## src/rtl/delay_timer_monitor_if.sv

```systemverilog
// rtl/delay_timer_monitor_if.sv - Control and result signals between test logic and the delay timer monitor.
interface delay_timer_monitor_if #(
  parameter int unsigned CNT_W = 8
) ();
  logic             arm;
  logic             trig_edge_sel;
  logic             trigger;
  logic             delay_in;
  logic             busy;
  logic             meas_valid;
  logic [CNT_W-1:0] lead_cnt;
  logic [CNT_W-1:0] width_cnt;
  logic             edge_pol;
  logic             timeout;

  modport master (
    output arm, trig_edge_sel, trigger, delay_in,
    input  busy, meas_valid, lead_cnt, width_cnt, edge_pol, timeout
  );

  modport slave (
    input  arm, trig_edge_sel, trigger, delay_in,
    output busy, meas_valid, lead_cnt, width_cnt, edge_pol, timeout
  );
endinterface

```

## src/rtl/delay_timer_monitor.sv

```systemverilog
// rtl/delay_timer_monitor.sv - Measures trigger-to-output lead time and following pulse width of the delay timer.
module delay_timer_monitor #(
  parameter int unsigned      CNT_W   = 8,
  parameter logic [CNT_W-1:0] TIMEOUT = 8'hFF
) (
  input logic                  clk,
  input logic                  reset,
  delay_timer_monitor_if.slave mon
);

  typedef enum logic [2:0] {
    S_IDLE,
    S_ARMED,
    S_LEAD,
    S_WIDTH,
    S_DONE
  } state_t;

  state_t           state_q, state_d;
  logic             trig_s1, trig_s2, dly_s1, dly_s2;
  logic             sel_q, sel_d;
  logic [CNT_W-1:0] cnt_q, cnt_d;
  logic [CNT_W-1:0] lead_q, lead_d;
  logic [CNT_W-1:0] width_q, width_d;
  logic             pol_q, pol_d;
  logic             tmo_q, tmo_d;
  logic             busy_q, valid_q;

  logic             trig_rise, trig_fall, dly_rise, dly_fall;
  logic             trig_hit, dly_hit, close_hit;
  logic [CNT_W-1:0] elapsed;

  // Two-flop synchronisers; both inputs share the same latency so edge spacing is preserved.
  always_ff @(posedge clk) begin
    if (reset) begin
      trig_s1 <= 1'b0;
      trig_s2 <= 1'b0;
      dly_s1  <= 1'b0;
      dly_s2  <= 1'b0;
    end else begin
      trig_s1 <= mon.trigger;
      trig_s2 <= trig_s1;
      dly_s1  <= mon.delay_in;
      dly_s2  <= dly_s1;
    end
  end

  assign trig_rise = trig_s1 & ~trig_s2;
  assign trig_fall = ~trig_s1 & trig_s2;
  assign dly_rise  = dly_s1 & ~dly_s2;
  assign dly_fall  = ~dly_s1 & dly_s2;
  assign trig_hit  = sel_q ? trig_fall : trig_rise;
  assign dly_hit   = dly_rise | dly_fall;
  // The closing edge is the opposite polarity of the one that opened the pulse.
  assign close_hit = pol_q ? dly_fall : dly_rise;
  // Counter holds elapsed-minus-one, so the cycle right after an edge already counts as 1.
  assign elapsed   = cnt_q + CNT_W'(1);

  // State register plus measurement datapath.
  always_ff @(posedge clk) begin
    if (reset) begin
      state_q <= S_IDLE;
      sel_q   <= 1'b0;
      cnt_q   <= '0;
      lead_q  <= '0;
      width_q <= '0;
      pol_q   <= 1'b0;
      tmo_q   <= 1'b0;
      busy_q  <= 1'b0;
      valid_q <= 1'b0;
    end else begin
      state_q <= state_d;
      sel_q   <= sel_d;
      cnt_q   <= cnt_d;
      lead_q  <= lead_d;
      width_q <= width_d;
      pol_q   <= pol_d;
      tmo_q   <= tmo_d;
      busy_q  <= (state_d == S_ARMED) || (state_d == S_LEAD) || (state_d == S_WIDTH);
      valid_q <= (state_d == S_DONE);
    end
  end

  // Next-state and next-result logic for the measurement sequence.
  always_comb begin
    state_d = state_q;
    sel_d   = sel_q;
    cnt_d   = cnt_q;
    lead_d  = lead_q;
    width_d = width_q;
    pol_d   = pol_q;
    tmo_d   = tmo_q;
    case (state_q)
      S_IDLE: begin
        if (mon.arm) begin
          sel_d   = mon.trig_edge_sel;
          cnt_d   = '0;
          lead_d  = '0;
          width_d = '0;
          pol_d   = 1'b0;
          tmo_d   = 1'b0;
          state_d = S_ARMED;
        end
      end
      S_ARMED: begin
        if (trig_hit) begin
          cnt_d = '0;
          if (dly_hit) begin
            lead_d  = '0;
            pol_d   = dly_s1;
            state_d = S_WIDTH;
          end else begin
            state_d = S_LEAD;
          end
        end
      end
      S_LEAD: begin
        if (dly_hit) begin
          lead_d  = elapsed;
          pol_d   = dly_s1;
          cnt_d   = '0;
          state_d = S_WIDTH;
        end else if (elapsed == TIMEOUT) begin
          lead_d  = TIMEOUT;
          tmo_d   = 1'b1;
          state_d = S_DONE;
        end else begin
          cnt_d = elapsed;
        end
      end
      S_WIDTH: begin
        if (close_hit) begin
          width_d = elapsed;
          state_d = S_DONE;
        end else if (elapsed == TIMEOUT) begin
          width_d = TIMEOUT;
          tmo_d   = 1'b1;
          state_d = S_DONE;
        end else begin
          cnt_d = elapsed;
        end
      end
      S_DONE: begin
        state_d = S_IDLE;
      end
      default: begin
        state_d = S_IDLE;
      end
    endcase
  end

  assign mon.busy       = busy_q;
  assign mon.meas_valid = valid_q;
  assign mon.lead_cnt   = lead_q;
  assign mon.width_cnt  = width_q;
  assign mon.edge_pol   = pol_q;
  assign mon.timeout    = tmo_q;

endmodule
```

## src/flat_wrapper.sv

```systemverilog
// flat-port wrapper written by rule: the top's interface ports become plain ports
module delay_timer_monitor_flat 
#(
  parameter int unsigned      CNT_W   = 8,
  parameter logic [CNT_W-1:0] TIMEOUT = 8'hFF
)
  (clk, reset, mon_arm, mon_trig_edge_sel, mon_trigger, mon_delay_in, mon_busy, mon_meas_valid, mon_lead_cnt, mon_width_cnt, mon_edge_pol, mon_timeout);
  delay_timer_monitor_if #(.CNT_W(CNT_W)) mon_i ();
  input logic clk;
  input logic reset;
  input wire logic [$bits(mon_i.arm)-1:0] mon_arm;
  input wire logic [$bits(mon_i.trig_edge_sel)-1:0] mon_trig_edge_sel;
  input wire logic [$bits(mon_i.trigger)-1:0] mon_trigger;
  input wire logic [$bits(mon_i.delay_in)-1:0] mon_delay_in;
  output wire logic [$bits(mon_i.busy)-1:0] mon_busy;
  output wire logic [$bits(mon_i.meas_valid)-1:0] mon_meas_valid;
  output wire logic [$bits(mon_i.lead_cnt)-1:0] mon_lead_cnt;
  output wire logic [$bits(mon_i.width_cnt)-1:0] mon_width_cnt;
  output wire logic [$bits(mon_i.edge_pol)-1:0] mon_edge_pol;
  output wire logic [$bits(mon_i.timeout)-1:0] mon_timeout;
  assign mon_i.arm = mon_arm;
  assign mon_i.trig_edge_sel = mon_trig_edge_sel;
  assign mon_i.trigger = mon_trigger;
  assign mon_i.delay_in = mon_delay_in;
  assign mon_busy = mon_i.busy;
  assign mon_meas_valid = mon_i.meas_valid;
  assign mon_lead_cnt = mon_i.lead_cnt;
  assign mon_width_cnt = mon_i.width_cnt;
  assign mon_edge_pol = mon_i.edge_pol;
  assign mon_timeout = mon_i.timeout;
  delay_timer_monitor #(.CNT_W(CNT_W), .TIMEOUT(TIMEOUT)) u_core (.clk(clk), .reset(reset), .mon(mon_i));
endmodule
```

## config.mk

```make
export PLATFORM = ihp-sg13g2
export DESIGN_NAME = delay_timer_monitor_flat
export DESIGN_NICKNAME = d
export VERILOG_FILES = /design/src/rtl/delay_timer_monitor_if.sv /design/src/rtl/delay_timer_monitor.sv /design/src/flat_wrapper.sv
export SDC_FILE = /design/constraint.sdc
export NUM_CORES = 1
export LEC_CHECK = 0
export BUFFER_PORTS_ARGS = -buffer_cell sg13g2_buf_2
export CAP_MARGIN = 30
export CORE_ASPECT_RATIO = 1.4
export CORE_MARGIN = 25
export CORE_UTILIZATION = 55
export CTS_CLUSTER_DIAMETER = 40
export DETAILED_ROUTE_END_ITERATION = 6
export PLACE_DENSITY = 0.8
export SYNTH_ARGS = -nofsm -noshare
export SYNTH_HDL_FRONTEND = slang
export SYNTH_SLANG_ARGS = --single-unit
```

## constraint.sdc

```tcl
create_clock -name clk -period 1.5 [get_ports clk]
set_input_delay 0.225 -clock clk [delete_from_list [all_inputs] [get_ports clk]]
set_output_delay 0.225 -clock clk [all_outputs]
set_load 0.01 [all_outputs]
```

## ihp-sg13g2_excerpts/config.mk

```make
# From ihp-sg13g2/config.mk (excerpt)
# The design's config.mk overrides what is set with ?=.
export DONT_USE_CELLS += \
sg13g2_lgcp_1 \
sg13g2_sighold \
sg13g2_slgcp_1 \
sg13g2_dfrbp_2
export IO_PLACER_V ?= Metal2
export IO_PLACER_H ?= Metal3
export CORE_MARGIN ?= 17.5
export PLACE_DENSITY ?= 0.65
export MIN_ROUTING_LAYER    ?= Metal2
export MAX_ROUTING_LAYER    ?= Metal5
```

## ihp-sg13g2_excerpts/tech.lef

```lef
# From ihp-sg13g2/lef/sg13g2_tech.lef (excerpt)
LAYER Metal2
  TYPE ROUTING ;
  DIRECTION VERTICAL ;
  PITCH 0.48 ;
  WIDTH 0.20 ;
END Metal2
LAYER Metal3
  TYPE ROUTING ;
  DIRECTION HORIZONTAL ;
  PITCH 0.42 ;
  WIDTH 0.20 ;
END Metal3
LAYER Metal4
  TYPE ROUTING ;
  DIRECTION VERTICAL ;
  PITCH 0.48 ;
  WIDTH 0.20 ;
END Metal4
LAYER Metal5
  TYPE ROUTING ;
  DIRECTION HORIZONTAL ;
  PITCH 0.42 ;
  WIDTH 0.20 ;
END Metal5
# From ihp-sg13g2/lef/sg13g2_stdcell.lef (excerpt)
SITE CoreSite
  CLASS CORE ;
  SIZE 0.48 BY 3.78 ;
END CoreSite
```

## ihp-sg13g2_excerpts/setRC.tcl

```tcl
# From ihp-sg13g2/setRC.tcl (excerpt)
# kohm/um and pF/um, for estimates until the routed wires are extracted.
set_layer_rc -layer Metal2 -resistance 2.53519E-03 -capacitance 1.69121E-04
set_layer_rc -layer Metal3 -resistance 1.54329E-03 -capacitance 1.82832E-04
set_layer_rc -layer Metal4 -resistance 6.31424E-04 -capacitance 1.66454E-04
set_layer_rc -layer Metal5 -resistance 6.84051E-04 -capacitance 8.57431E-05
set_wire_rc -signal -resistance 2.07259E-03 -capacitance 1.73072E-04
set_wire_rc -clock -resistance 2.48603E-03 -capacitance 1.44812E-04
```

## ihp-sg13g2_excerpts/cells.lib

```liberty
/* An excerpt, not the whole library; the values are those that the flow read. Cells: for some kinds
   of gate, the type with the most total area after synthesis (run 1). Some cells of the worst setup
   path after synthesis (run 1) are included. Delay tables are given for some arcs of that path. Of
   an arc's conditions, only those that set its delay on the path are kept. Further tables are
   examples, with their first few index points only. Other cells, attributes and tables are omitted.
   */
/* ihp-sg13g2/lib/sg13g2_stdcell_typ_1p20V_25C.lib */
library (sg13g2_stdcell_typ_1p20V_25C) {
  delay_model : table_lookup;
  capacitive_load_unit (1,pf);
  leakage_power_unit : "1pW";
  time_unit : "1ns";
  voltage_unit : "1V";
  nom_temperature : 25;
  nom_voltage : 1.2;
  operating_conditions (sg13g2_stdcell_typ_1p20V_25C) {
    process : 1;
    temperature : 25;
    voltage : 1.2;
  }
  lu_table_template (TIMING_DELAY_7x7ds1) {
    variable_1 : input_net_transition;
    variable_2 : total_output_net_capacitance;
  }
  power_lut_template (passive_POWER_7x1ds1) {
    variable_1 : input_transition_time;
  }
  cell (sg13g2_a21oi_1) {
    area : 9.072;
    cell_leakage_power : 114.477;
    pin (Y) {
      direction : "output";
      function : "!((A1*A2)+B1)";
    }
    pin (A1) {
      direction : "input";
      capacitance : 0.00301392;
    }
    pin (A2) {
      direction : "input";
      capacitance : 0.00304949;
    }
    pin (B1) {
      direction : "input";
      capacitance : 0.00287829;
    }
  }
  cell (sg13g2_dfrbpq_1) {
    area : 48.9888;
    cell_leakage_power : 510.516;
    pin (Q) {
      direction : "output";
      function : "IQ";
      timing () {
        related_pin : "CLK";
        timing_sense : non_unate;
        timing_type : rising_edge;
        cell_rise (TIMING_DELAY_7x7ds1) {
          index_1 ("0.0186, 0.0966, 0.174, 0.3294, 0.6408, 1.263, 2.5074");
          index_2 ("0.001, 0.0234, 0.039, 0.0648, 0.108, 0.18, 0.3");
          values ( \
            "0.156312, 0.221556, 0.264872, 0.336742, 0.456284, 0.655461, 0.98727", \
            "0.193883, 0.259702, 0.303134, 0.374646, 0.494267, 0.693571, 1.02603", \
            "0.219552, 0.28525, 0.328671, 0.400172, 0.519756, 0.718981, 1.05283", \
            "0.258003, 0.323679, 0.367198, 0.438686, 0.558207, 0.75734, 1.0894", \
            "0.313349, 0.378983, 0.422406, 0.494019, 0.613563, 0.812697, 1.14462", \
            "0.389671, 0.455303, 0.498808, 0.570266, 0.689911, 0.889149, 1.22102", \
            "0.492522, 0.55849, 0.601935, 0.673454, 0.793027, 0.992345, 1.32417" \
          );
        }
      }
    }
    pin (CLK) {
      direction : "input";
      capacitance : 0.00276968;
      internal_power () {
        rise_power (passive_POWER_7x1ds1) {
          index_1 ("0.0186, 0.0966, 0.174");
          values ( \
            "0.0110468, 0.0106605, 0.0106869" \
          );
        }
      }
    }
    pin (D) {
      direction : "input";
      capacitance : 0.00141962;
    }
    pin (RESET_B) {
      direction : "input";
      capacitance : 0.00508666;
    }
    ff (IQ,IQN) {
      clear : "RESET_B'";
      clocked_on : "CLK";
      next_state : "D";
    }
  }
  cell (sg13g2_mux2_1) {
    area : 18.144;
    cell_leakage_power : 246.339;
    pin (X) {
      direction : "output";
      function : "(!S*A0)+(S*A1)";
      timing () {
        related_pin : "S";
        timing_sense : negative_unate;
        timing_type : combinational;
        when : "(A0 * !A1)";
        cell_fall (TIMING_DELAY_7x7ds1) {
          index_1 ("0.0186, 0.0966, 0.174, 0.3294, 0.6408, 1.263, 2.5074");
          index_2 ("0.001, 0.0234, 0.039, 0.0648, 0.108, 0.18, 0.3");
          values ( \
            "0.138607, 0.204684, 0.240811, 0.299048, 0.395457, 0.555442, 0.821987", \
            "0.171992, 0.237997, 0.274246, 0.332492, 0.428918, 0.58914, 0.855724", \
            "0.193266, 0.259153, 0.295551, 0.353757, 0.450214, 0.610351, 0.876965", \
            "0.223782, 0.289763, 0.326061, 0.384371, 0.480781, 0.640974, 0.90745", \
            "0.268417, 0.334422, 0.370815, 0.429111, 0.525507, 0.685743, 0.952196", \
            "0.330238, 0.396961, 0.433315, 0.491585, 0.588106, 0.748273, 1.01484", \
            "0.412935, 0.481315, 0.517845, 0.576458, 0.672935, 0.833431, 1.0999" \
          );
        }
      }
    }
    pin (A0) {
      direction : "input";
      capacitance : 0.00278055;
    }
    pin (A1) {
      direction : "input";
      capacitance : 0.00288461;
    }
    pin (S) {
      direction : "input";
      capacitance : 0.00505031;
    }
  }
}
```

# ---- The excerpt's cells in the synthesized netlist (run 1)
# cell_type count area_um2
set synth_cells_by_type {}
lappend synth_cells_by_type {dfrbpq_1 35 1714.6}
lappend synth_cells_by_type {mux2_1 14 254.0}
lappend synth_cells_by_type {a21oi_1 25 226.8}
lappend synth_cells_by_type {{other types (28)} 129 1293.6}
lappend synth_cells_by_type {{all cells} 203 3489.1}

# ---- Cell delays on the worst setup path before layout (run 1)
# No wires, ideal clock.
dict set report synth_launch {
  path_type {register to register}
  launch_clock_arrival_ns 0.0000
}
# cell_type arc edges in_slew_ns output_load_pF arc_delay_ns out_arrival_ns
set synth_arcs {}
lappend synth_arcs {dfrbpq_1 {CLK to Q} {rise to rise} 0.0000 0.0177 0.1960 0.1960}
lappend synth_arcs {nand3_1 {B to Y} {rise to fall} 0.0813 0.0118 0.1430 0.3389}
lappend synth_arcs {nor3_2 {B to Y} {fall to rise} 0.1274 0.0214 0.1905 0.5294}
lappend synth_arcs {or3_1 {C to X} {rise to rise} 0.1764 0.0026 0.1207 0.6501}
lappend synth_arcs {and3_1 {C to X} {rise to rise} 0.0280 0.0087 0.1324 0.7825}
lappend synth_arcs {buf_8 {A to X} {rise to rise} 0.0551 0.0408 0.0892 0.8718}
lappend synth_arcs {mux2_1 {S to X} {rise to fall} 0.0351 0.0014 0.1469 1.0187}
dict set report synth_path_end {
  arrival_time_ns 1.0187
  required_time_ns 1.3781
  path_slack_ns 0.3594
}

==> results of run 1 <==
## cell families (layout without fill, tap and decap cells)
family	after synthesis	count (layout)	synth area share, %
other	1	35	0.208
muxes	14	14	7.28
xor gates and xnor gates	10	10	4.16
and+or+nand+nor	73	73	19.4
AOI/OAI and AO/OA	52	52	14.9
DFF	35	35	49.1
buffers and inverters	18	58	4.94
## sequential cells by signal, summed over array words and instances (netlist names)
register and flops:
u_core.dly_s1 1, u_core.mon.lead_cnt 8, u_core.dly_s2 1, u_core.mon.width_cnt 8
u_core.mon.timeout 1, u_core.cnt_q 8, u_core.sel_q 1, u_core.trig_s2 1
u_core.mon.edge_pol 1, u_core.state_q 2, u_core.trig_s1 1, u_core.mon.busy 1
u_core.mon.meas_valid 1
## final cells by class
type	instances	area, µm²	area share (%)
sequential	35	1710	42.1
multi-input combinational	149	1590	39.2
timing repair buffer	36	308	7.57
tie	35	254	6.24
clock buffer	9	131	3.21
inverter	8	43.5	1.07
clock inverter	5	27.2	0.668
## metal layers
metal,wire length [µm],vias to the layer above,track usage (%)
Metal1,-,836,-
Metal2,3580,717,15.0
Metal3,2350,39,7.06
Metal4,269,0,0.216
Metal5,0,-,0
## power groups by stage
stage                     clock (W)  sequential [W]  combinational, W
after detailed placement          0         0.00133          0.000208
after floorplan                   0         0.00133          0.000184
after CTS                  0.000461         0.00132          0.000209
after global routing       0.000501         0.00132          0.000239
final                      0.000444         0.00132          0.000214
after global placement            0         0.00133          0.000203
## critical path: stages (launching register included)
cell and delay, ns:
dfrbpq_1 0.26, nor2_1 0.15, nand2_1 0.11, o21ai_1 0.17, and3_1 0.31, mux2_1 0.22
## timing repair
action / in CTS / in global routing
endpoints found under the hold margin: 0 / 0
setup buffers: 0 / 2
endpoints found under the setup margin: 0 / 2
## metrics by stage
step / utilization, % / instances
6_report: 67.3 / 277
5_1_grt: 67.3 / 277
4_1_cts: 67.0 / 275
3_5_place_dp: 64.4 / 261
3_3_place_gp: 64.4 / 261
2_1_floorplan: - / 237
## path summary, 6_finish.rpt
check                      from                      to  cells after the start
max           u_core.state_q[1]  u_core.mon.lead_cnt[3]                      5
max reg2reg   u_core.state_q[1]  u_core.mon.lead_cnt[3]                      5
min reg2reg  u_core.mon.timeout      u_core.mon.timeout                      2
min                 mon_trigger          u_core.trig_s1                      2
## layout by cell type, fill, tap and decap left out
cell	n
dfrbpq_1	35
tiehi	35
buf_2	26
a21oi_1	25
nor2b_1	20
o21ai_1	14
mux2_1	14
inv_1	13
nor2_1	13
a21o_1	11
buf_1	10
buf_4	9
nand2_1	6
xnor2_1	6
nand3_1	6
nor3_1	6
nand2b_1	5
xor2_1	4
nand4_1	3
and2_1	3
nand3b_1	3
or3_1	2
and4_1	1
nand2b_2	1
nand2_2	1
a22oi_1	1
nor3_2	1
and3_1	1
a221oi_1	1
nor4_1	1
==> impl_metrics.yaml, run 1 <==
grt:
  overflow_left_after_global_routing: 0
  initial_antenna_violation_count: 0
  grt_first_pass_wirelength_um: 9940
  global_route.usage.total_pct: 5.34
  first_global_vias: 1616
  grt_start_max_net_pins: 9
layout:
  antenna_cells: 0
  final_nets: 280
  share_of_layout_cells_above_drive_strength_1_pct: 13.7
  layout.filler_cells: 312
  final_design_area_no_fill_um2: 4070
  layout-area-overhead-vs-synth_pct: 16.7
drt:
  first_pass_iters: 4
  detailroute.via_count: 1592
  wl_final_um: 6200
  via_per_inst: 5.75
  drt.antenna.violating_nets: 0
  drt_first_iter_violations: 116
  drc_violations_left: 0
  wire_per_inst_um: 22.4
power_and_ir_drop:
  power-per-cell-area_nw_per_um2: 485
  p_seq_share_pct: 66.7
  net-switching-power_w: 0.000352
  fin_total_pwr_w: 0.00198
  power.static_leakage_nw: 138
  clkPwrFrac_pct: 22.5
  peakVddDrop_uv: 2800
  switching_share_pct: 17.8
  p_int_w: 0.00162
  portion_of_total_power_attributed_to_combinational_logic_pct: 10.8
die:
  fp.coreArea_um2: 6050
  num_io_pins: 26
  initial_core_util_pct: 57.6
  die_x_um: 117
  die_y_um: 144
  design.die.area_um2: 16900
  rows: 24
  nWellTaps: 0
timing:
  timing.max_slew.rel_slack_pct: 84.1
  report.final.setup_viol: 0
  clock_skew_ns: 0.00510
  timing.final.crit_share_pct: 88.7
  final_report_hold_violation_count: 0
  unrepaired_setup_endpoints_after_global_routing: "no"
  achievable-frequency_ghz: 0.752
  layout_setup_ws_ns: 0.170
  hold-worst-slack_ns: 0.156
  timing_worst_slew_pin_value_ns: 0.398
  report.final.slew_viol_count: 0
  final.setup.tns_ns: 0
  number_of_max_fanout_violations_in_the_final_report: 0
  finalCriticalPeriod_ns: 1.33
place:
  detailedPlace.worstSlack_ns: 0.149
  buffer_ports.inserted: 25
  place.detailed.hpwl_um: 4950
  gp_congestion: 0.495
  detailed_place.area_um2: 3900
clock_tree:
  cts-resized-gates: 0
  clk-insertion-delay-late_ns: 0.22
  postCtsHoldBufs: 0
  cts_tree: "built"
  cts.sink_count: 35
  clk_path_buf_depth: 2
  clock_buffers_created_by_tritoncts: 9
  clkSlewWorstSetupHoldPaths_ns: 0.04
  h_tree_depth: 3
  root_buffer: "buf_4"
synthesis:
  ys_warn_count: 1
  yosys-top-cells-area: "dfrbpq_1 (49%), mux2_1 (7.3%), a21oi_1 (6.5%)"
  netlist_instances: 203
  syn_area_um2: 3490
  synth_sequential_area_ratio_pct: 49.1
  synth_commonest_cells: "dfrbpq_1 (35), a21oi_1 (25), nor2b_1 (20)"
  post_synth.cell_area_avg_um2: 17.2
  synth.most_common_cell: "dfrbpq_1"
  synthFlopType: "dfrbpq_1"
  yosysTopAreaCellShare_pct: 49.1
  post_synth_num_cell_types: 31
  ys_seq_elements: 35
  yosys.area.top_type: "dfrbpq_1"
setup_path:
  endpoint_kind: "flop"
  worst-path-max-fanout: 8
  required_ns: 1.60
  reg2reg_setup_slack_ns: 0.17
  timing_worst_setup_path_type: "reg -> reg"
  critPathLaunchType: "flop"
  cp.arrival_ns: 1.43
run:
  max-cap-violations: 0
worst_hold_path:
  type_of_the_most_critical_hold_path: "in -> reg"
status:
  outcome: "finished, final reports clean"
(Power assumes the default switching activity.)
==> run 2, diff against run 1 <==
- BUFFER_PORTS_ARGS: -buffer_cell sg13g2_buf_2 -> not set
- DONT_BUFFER_PORTS: not set -> 1
- PLACE_DENSITY: 0.8 -> 0.75
==> run 2 against run 1 <==
Effect of this change: via count fell by 11%; combinational power shrank 16%; first-iteration DRC count fell by 24%; critical endpoint is now u_core.mon.lead_cnt[4]; clock skew grew 0.00070 ns; final area fell by 6.5%; flip-flop and latch count unchanged; fmax grew 2.5%; power down 1.6%; global-route usage down 0.49 points; wire length is 10% lower; worst hold slack got worse by 0.11 ns.
==> impl_metrics.yaml, run 2 (synthesized netlist as in run 1, its figures left out) <==
timing:
  final.setup.tns_ns: 0
  timing_worst_slew_pin_value_ns: 0.420
  clock_skew_ns: 0.00580
  report.final.slew_viol_count: 0
  timing.max_slew.rel_slack_pct: 83.2
  finalCriticalPeriod_ns: 1.30
  unrepaired_setup_endpoints_after_global_routing: "no"
  achievable-frequency_ghz: 0.771
  report.final.setup_viol: 0
  timing.final.crit_share_pct: 86.5
  final_report_hold_violation_count: 0
  number_of_max_fanout_violations_in_the_final_report: 0
drt:
  via_per_inst: 5.76
  drc_violations_left: 0
  wl_final_um: 5550
  detailroute.via_count: 1422
  drt.antenna.violating_nets: 0
  wire_per_inst_um: 22.5
  first_pass_iters: 4
  drt_first_iter_violations: 88
layout:
  antenna_cells: 0
  layout.filler_cells: 321
  final_design_utilization_pct: 62.9
  multi_input_area_um2: 1590
  final_cell_count_no_fill: 247
  layout-area-overhead-vs-synth_pct: 9.15
  final_nets: 250
  seqCellArea_um2: 1710
  share_of_layout_cells_above_drive_strength_1_pct: 4.86
  most-common-layout-cells: "dfrbpq_1 (35), tiehi (35), a21oi_1 (25)"
setup_path:
  required_ns: 1.61
  worst-path-max-fanout: 8
  timing_worst_setup_path_type: "reg -> reg"
  critical_path.cell_chain: "nor2_1 -> nand2_1 -> o21ai_1 -> and3_1 -> mux2_1"
  cp.arrival_ns: 1.40
  critical-path-slowest-cell: "and3_1"
  critPathLaunchType: "flop"
  endpoint_kind: "flop"
  critPathMaxStageDelay_ns: 0.30
clock_tree:
  clock_buffers_created_by_tritoncts: 9
  cts.sink_count: 35
  clk_path_buf_depth: 2
  h_tree_depth: 3
  cts-resized-gates: 0
  cts.repair_timing.setup_buffer_count: 0
  postCtsHoldBufs: 0
  cts_tree: "built"
  clkSlewWorstSetupHoldPaths_ns: 0.04
  clk-insertion-delay-late_ns: 0.23
  root_buffer: "buf_4"
power_and_ir_drop:
  clkPwrFrac_pct: 22.6
  power-per-cell-area_nw_per_um2: 511
  net-switching-power_w: 0.000334
  peakVddDrop_uv: 2900
  portion_of_total_power_attributed_to_combinational_logic_pct: 9.3
  p_seq_share_pct: 68.1
  switching_share_pct: 17.2
  fin_total_pwr_w: 0.00194
  p_int_w: 0.00161
  power.static_leakage_nw: 152
place:
  placed_cells: 233
  place.detailed.hpwl_um: 4300
  gp_congestion: 0.501
  buffer_ports.inserted: 0
grt:
  initial_antenna_violation_count: 0
  grt_start_max_net_pins: 25
  grt_first_pass_wirelength_um: 8910
  overflow_left_after_global_routing: 0
  first_global_vias: 1424
  global_route.usage.total_pct: 4.85
status:
  outcome: "finished, final reports clean"
run:
  max-cap-violations: 0
die:
  rows: 24
  nWellTaps: 0
  die_x_um: 117
  design.die.area_um2: 16900
  num_io_pins: 26
  initial_core_util_pct: 57.6
  die_y_um: 144
  fp.coreArea_um2: 6050
worst_hold_path:
  type_of_the_most_critical_hold_path: "in -> reg"
==> run 2: final timing paths <==
path	startpoint	to	slack, ns	depth (start not counted)
worst max-delay path	u_core.state_q[1]	u_core.mon.lead_cnt[4]	0.20	5
worst min-delay path	reset	u_core.state_q[1]	0.05	1
worst max register to register	u_core.state_q[1]	u_core.mon.lead_cnt[4]	0.20	5
worst min register to register	u_core.trig_s1	u_core.trig_s2	0.29	1
==> run 2: final cells by class <==
class	instances	share of cell area, %
sequential	35	45.0
multi-input combinational	149	41.9
tie	35	6.67
clock buffer	9	3.43
timing repair buffer	6	1.14
inverter	8	1.14
clock inverter	5	0.715
==> run 2: critical path: cells and delay by family, from the launching register on <==
kind,cells,cell delay (ns)
simple gates,3,0.54
flops,1,0.26
mux,1,0.21
compound gates,1,0.17
==> run 2: stage by stage <==
step	worst slack [ns]	hold slack (ns)	instance area, µm²
floorplan	0.359	0.268	3740
global placement	0.199	0.279	3650
detailed placement	0.211	0.287	3650
CTS	0.195	0.0456	3810
global route	0.0841	0.0236	3810
finish	0.202	0.0496	3810
==> run 2: routing by layer <==
layer / vias up / track usage, % / wire (µm)
Metal4: 0 / 0 / 144
Metal3: 30 / 6.90 / 2250
Metal2: 608 / 13.2 / 3160
Metal1: 784 / - / -
Metal5: - / 0 / 0
==> run 2: power by group through the flow <==
stage          sequential (W)  clock, W  combinational, W
6_report              0.00132  0.000440          0.000180
5_1_grt               0.00133  0.000500          0.000201
4_1_cts               0.00133  0.000455          0.000178
3_5_place_dp          0.00134         0          0.000177
3_3_place_gp          0.00134         0          0.000176
2_1_floorplan         0.00133         0          0.000184
==> run 3, diff against run 2 <==
- ABC_AREA: not set -> 1
- CORE_UTILIZATION: 55 -> 46
- PLACE_DENSITY: 0.75 -> 0.65
==> run 3 against run 2 <==
Effect of this change: die area grew 10%; first-iteration DRC count is 34% lower; cell count increased by 20%; sequential share of layout area is 1.1 points lower; synthesized area shrank 2.3%; combinational power grew 48%; flip-flop and latch count stayed put; critical path type unchanged; power up 8.3%; critical endpoint is now u_core.mon.width_cnt[0]; wire length is 4.7% higher; synthesized cell count up 18%; global-route usage is 0.14 points lower.
==> impl_metrics.yaml, run 3 <==
grt:
  overflow_left_after_global_routing: 0
  first_global_vias: 1556
  initial_antenna_violation_count: 0
  grt_start_max_net_pins: 25
  grt_first_pass_wirelength_um: 9680
  global_route.usage.total_pct: 4.71
timing:
  timing.final.crit_share_pct: 91.5
  timing_worst_slew_pin_value_ns: 0.261
  timing.max_slew.rel_slack_pct: 89.6
  final.setup.tns_ns: 0
  report.final.setup_viol: 0
  clock_skew_ns: 0.00271
  final_report_hold_violation_count: 0
  achievable-frequency_ghz: 0.728
  report.final.slew_viol_count: 0
  number_of_max_fanout_violations_in_the_final_report: 0
  finalCriticalPeriod_ns: 1.37
synthesis:
  ys_seq_elements: 35
  post_synth.cell_area_avg_um2: 14.3
  yosysTopAreaCellShare_pct: 50.3
  synth.most_common_cell: "nand2_1"
  synthFlopType: "dfrbpq_1"
  synth_commonest_cells: "nand2_1 (50), dfrbpq_1 (35), inv_1 (25), nor2_1 (25), a21oi_1 (24)"
  yosys.area.top_type: "dfrbpq_1"
  post_synth_num_cell_types: 21
  ys_warn_count: 1
  netlist_instances: 239
  yosys-top-cells-area: "dfrbpq_1 (50%), nand2_1 (11%), a21oi_1 (6.4%)"
  syn_area_um2: 3410
  synth_sequential_area_ratio_pct: 50.3
clock_tree:
  h_tree_depth: 3
  clock_buffers_created_by_tritoncts: 9
  root_buffer: "buf_4"
  clk_path_buf_depth: 2
  clk-insertion-delay-late_ns: 0.23
  cts_tree: "built"
  cts.sink_count: 35
  clkSlewWorstSetupHoldPaths_ns: 0.04
layout:
  layout-area-overhead-vs-synth_pct: 14.5
  antenna_cells: 0
  final_design_utilization_pct: 55.2
  most-common-layout-cells: "nand2_1 (49), tiehi (35), dfrbpq_1 (34)"
  final_design_area_no_fill_um2: 3900
  share_of_layout_cells_above_drive_strength_1_pct: 11.5
  multi_input_area_um2: 1480
  final_nets: 299
  layout_commonest_cell: "nand2_1"
  seqCellArea_um2: 1720
  layout.filler_cells: 431
  final_cell_count_no_fill: 296
place:
  gp_congestion: 0.452
  place.detailed.hpwl_um: 4570
  buffer_ports.inserted: 0
  detailed_place.area_um2: 3690
  placed_cells: 277
die:
  die_y_um: 152
  rows: 26
  fp.coreArea_um2: 7080
  nWellTaps: 0
  design.die.area_um2: 18600
  num_io_pins: 26
  die_x_um: 123
  initial_core_util_pct: 48.2
run:
  max-cap-violations: 0
status:
  outcome: "finished, final reports clean"
drt:
  wire_per_inst_um: 19.6
  wl_final_um: 5810
  first_pass_iters: 4
  drc_violations_left: 0
  via_per_inst: 5.14
  drt.antenna.violating_nets: 0
  drt_first_iter_violations: 58
  detailroute.via_count: 1520
power_and_ir_drop:
  peakVddDrop_uv: 5050
  fin_total_pwr_w: 0.00211
  power.static_leakage_nw: 205
  power-per-cell-area_nw_per_um2: 540
setup_path:
  rr_endpoint: "u_core.mon.width_cnt[0]"
  cp.arrival_ns: 1.48
  critPathLaunchType: "flop"
  worstReg2RegStart: "u_core.cnt_q[1]"
  endpoint_kind: "flop"
  r2r.worst_path.cells: 10
  timing_worst_setup_path_type: "reg -> reg"
  worst-path-max-fanout: 6
  reg2reg_setup_slack_ns: 0.13
  required_ns: 1.61
worst_hold_path:
  type_of_the_most_critical_hold_path: "in -> reg"
  min-delay-start: "reset"
  worst_hold_path.endpoint: "u_core.trig_s1"
  whs_path_depth: 1
-- run 3: cell types whose count changed in the layout (fill, tap and decap cells not counted), moves of 11 or more --
| cell | before | now |
|---|---|---|
| a21o_1 | 11 | 0 |
| mux2_1 | 14 | 0 |
| inv_1 | 13 | 30 |
| nor2b_1 | 20 | 6 |
| nor2_1 | 13 | 24 |
| nand2_1 | 6 | 49 |
-- run 3: what timing repair did --
action / in CTS / in global routing
setup endpoints to repair: 0 / 14
hold buffers: 0 / 0
gates resized for setup: 0 / 5
setup buffers: 0 / 5
-- run 3: per-layer routing --
metal / track usage, % / share of wire (%) / up-vias / routed length (µm)
Metal1: - / - / 868 / -
Metal2: 12.6 / 57 / 631 / 3310
Metal3: 6.87 / 42 / 21 / 2410
Metal4: 0 / 1.5 / 0 / 88
Metal5: 0 / 0 / - / 0
-- run 3: final cells by class --
| class | instances | share of cell area (%) |
|---|---|---|
| Inverter | 26 | 3.76 |
| Sequential cell | 35 | 44.0 |
| Clock buffer | 9 | 3.35 |
| Timing Repair Buffer | 18 | 3.76 |
| Clock inverter | 5 | 0.697 |
| Tie cell | 35 | 6.51 |
| Multi-Input combinational cell | 168 | 38.0 |
-- run 3: worst max path at each step --
stage | start | end | slack, ns | depth (start not counted)
floorplan | u_core.cnt_q[0] | u_core.mon.lead_cnt[0] | 0.30 | 12
global placement | u_core.cnt_q[1] | u_core.mon.width_cnt[0] | 0.06 | 10
detailed placement | u_core.cnt_q[1] | u_core.mon.width_cnt[3] | 0.05 | 10
CTS | u_core.cnt_q[1] | u_core.mon.width_cnt[0] | 0.03 | 10
global route | u_core.state_q[1] | u_core.mon.width_cnt[1] | -0.008 | 11
finish | u_core.cnt_q[1] | u_core.mon.width_cnt[0] | 0.13 | 10
-- run 3: through the flow --
| stage | setup slack (ns) | hold slack [ns] |
|---|---|---|
| final | 0.127 | 0.0449 |
| after global routing | -0.00813 | 0.0218 |
| after CTS | 0.0331 | 0.0416 |
| after detailed placement | 0.0508 | 0.281 |
| after global placement | 0.0607 | 0.270 |
| after floorplan | 0.300 | 0.259 |
-- run 3: power breakdown --
| group | internal, W | total [W] | switching (W) |
|---|---|---|---|
| registers | 0.00135 | 0.00139 | 0.0000375 |
| logic | 0.000106 | 0.000267 | 0.000160 |
| clock network | 0.000229 | 0.000453 | 0.000223 |
-- run 3: critical path, stage by stage, from the launching register on --
cell      delay, ns
dfrbpq_1       0.25
nand2_2        0.10
nor2_2         0.11
nand3_1        0.11
nand3_1        0.07
buf_4          0.11
nand2_2        0.08
o21ai_1        0.13
buf_1          0.16
nand2_1        0.06
a21oi_1        0.08
-- run 3: cell families after synthesis --
| logic type | share of synthesized area, % |
|---|---|
| buffers and inverters | 6.39 |
| DFF | 50.3 |
| other | 0.213 |
| and+or+nand+nor | 28.8 |
| AOI/OAI and AO/OA | 12.2 |
| xor gates and xnor gates | 2.13 |
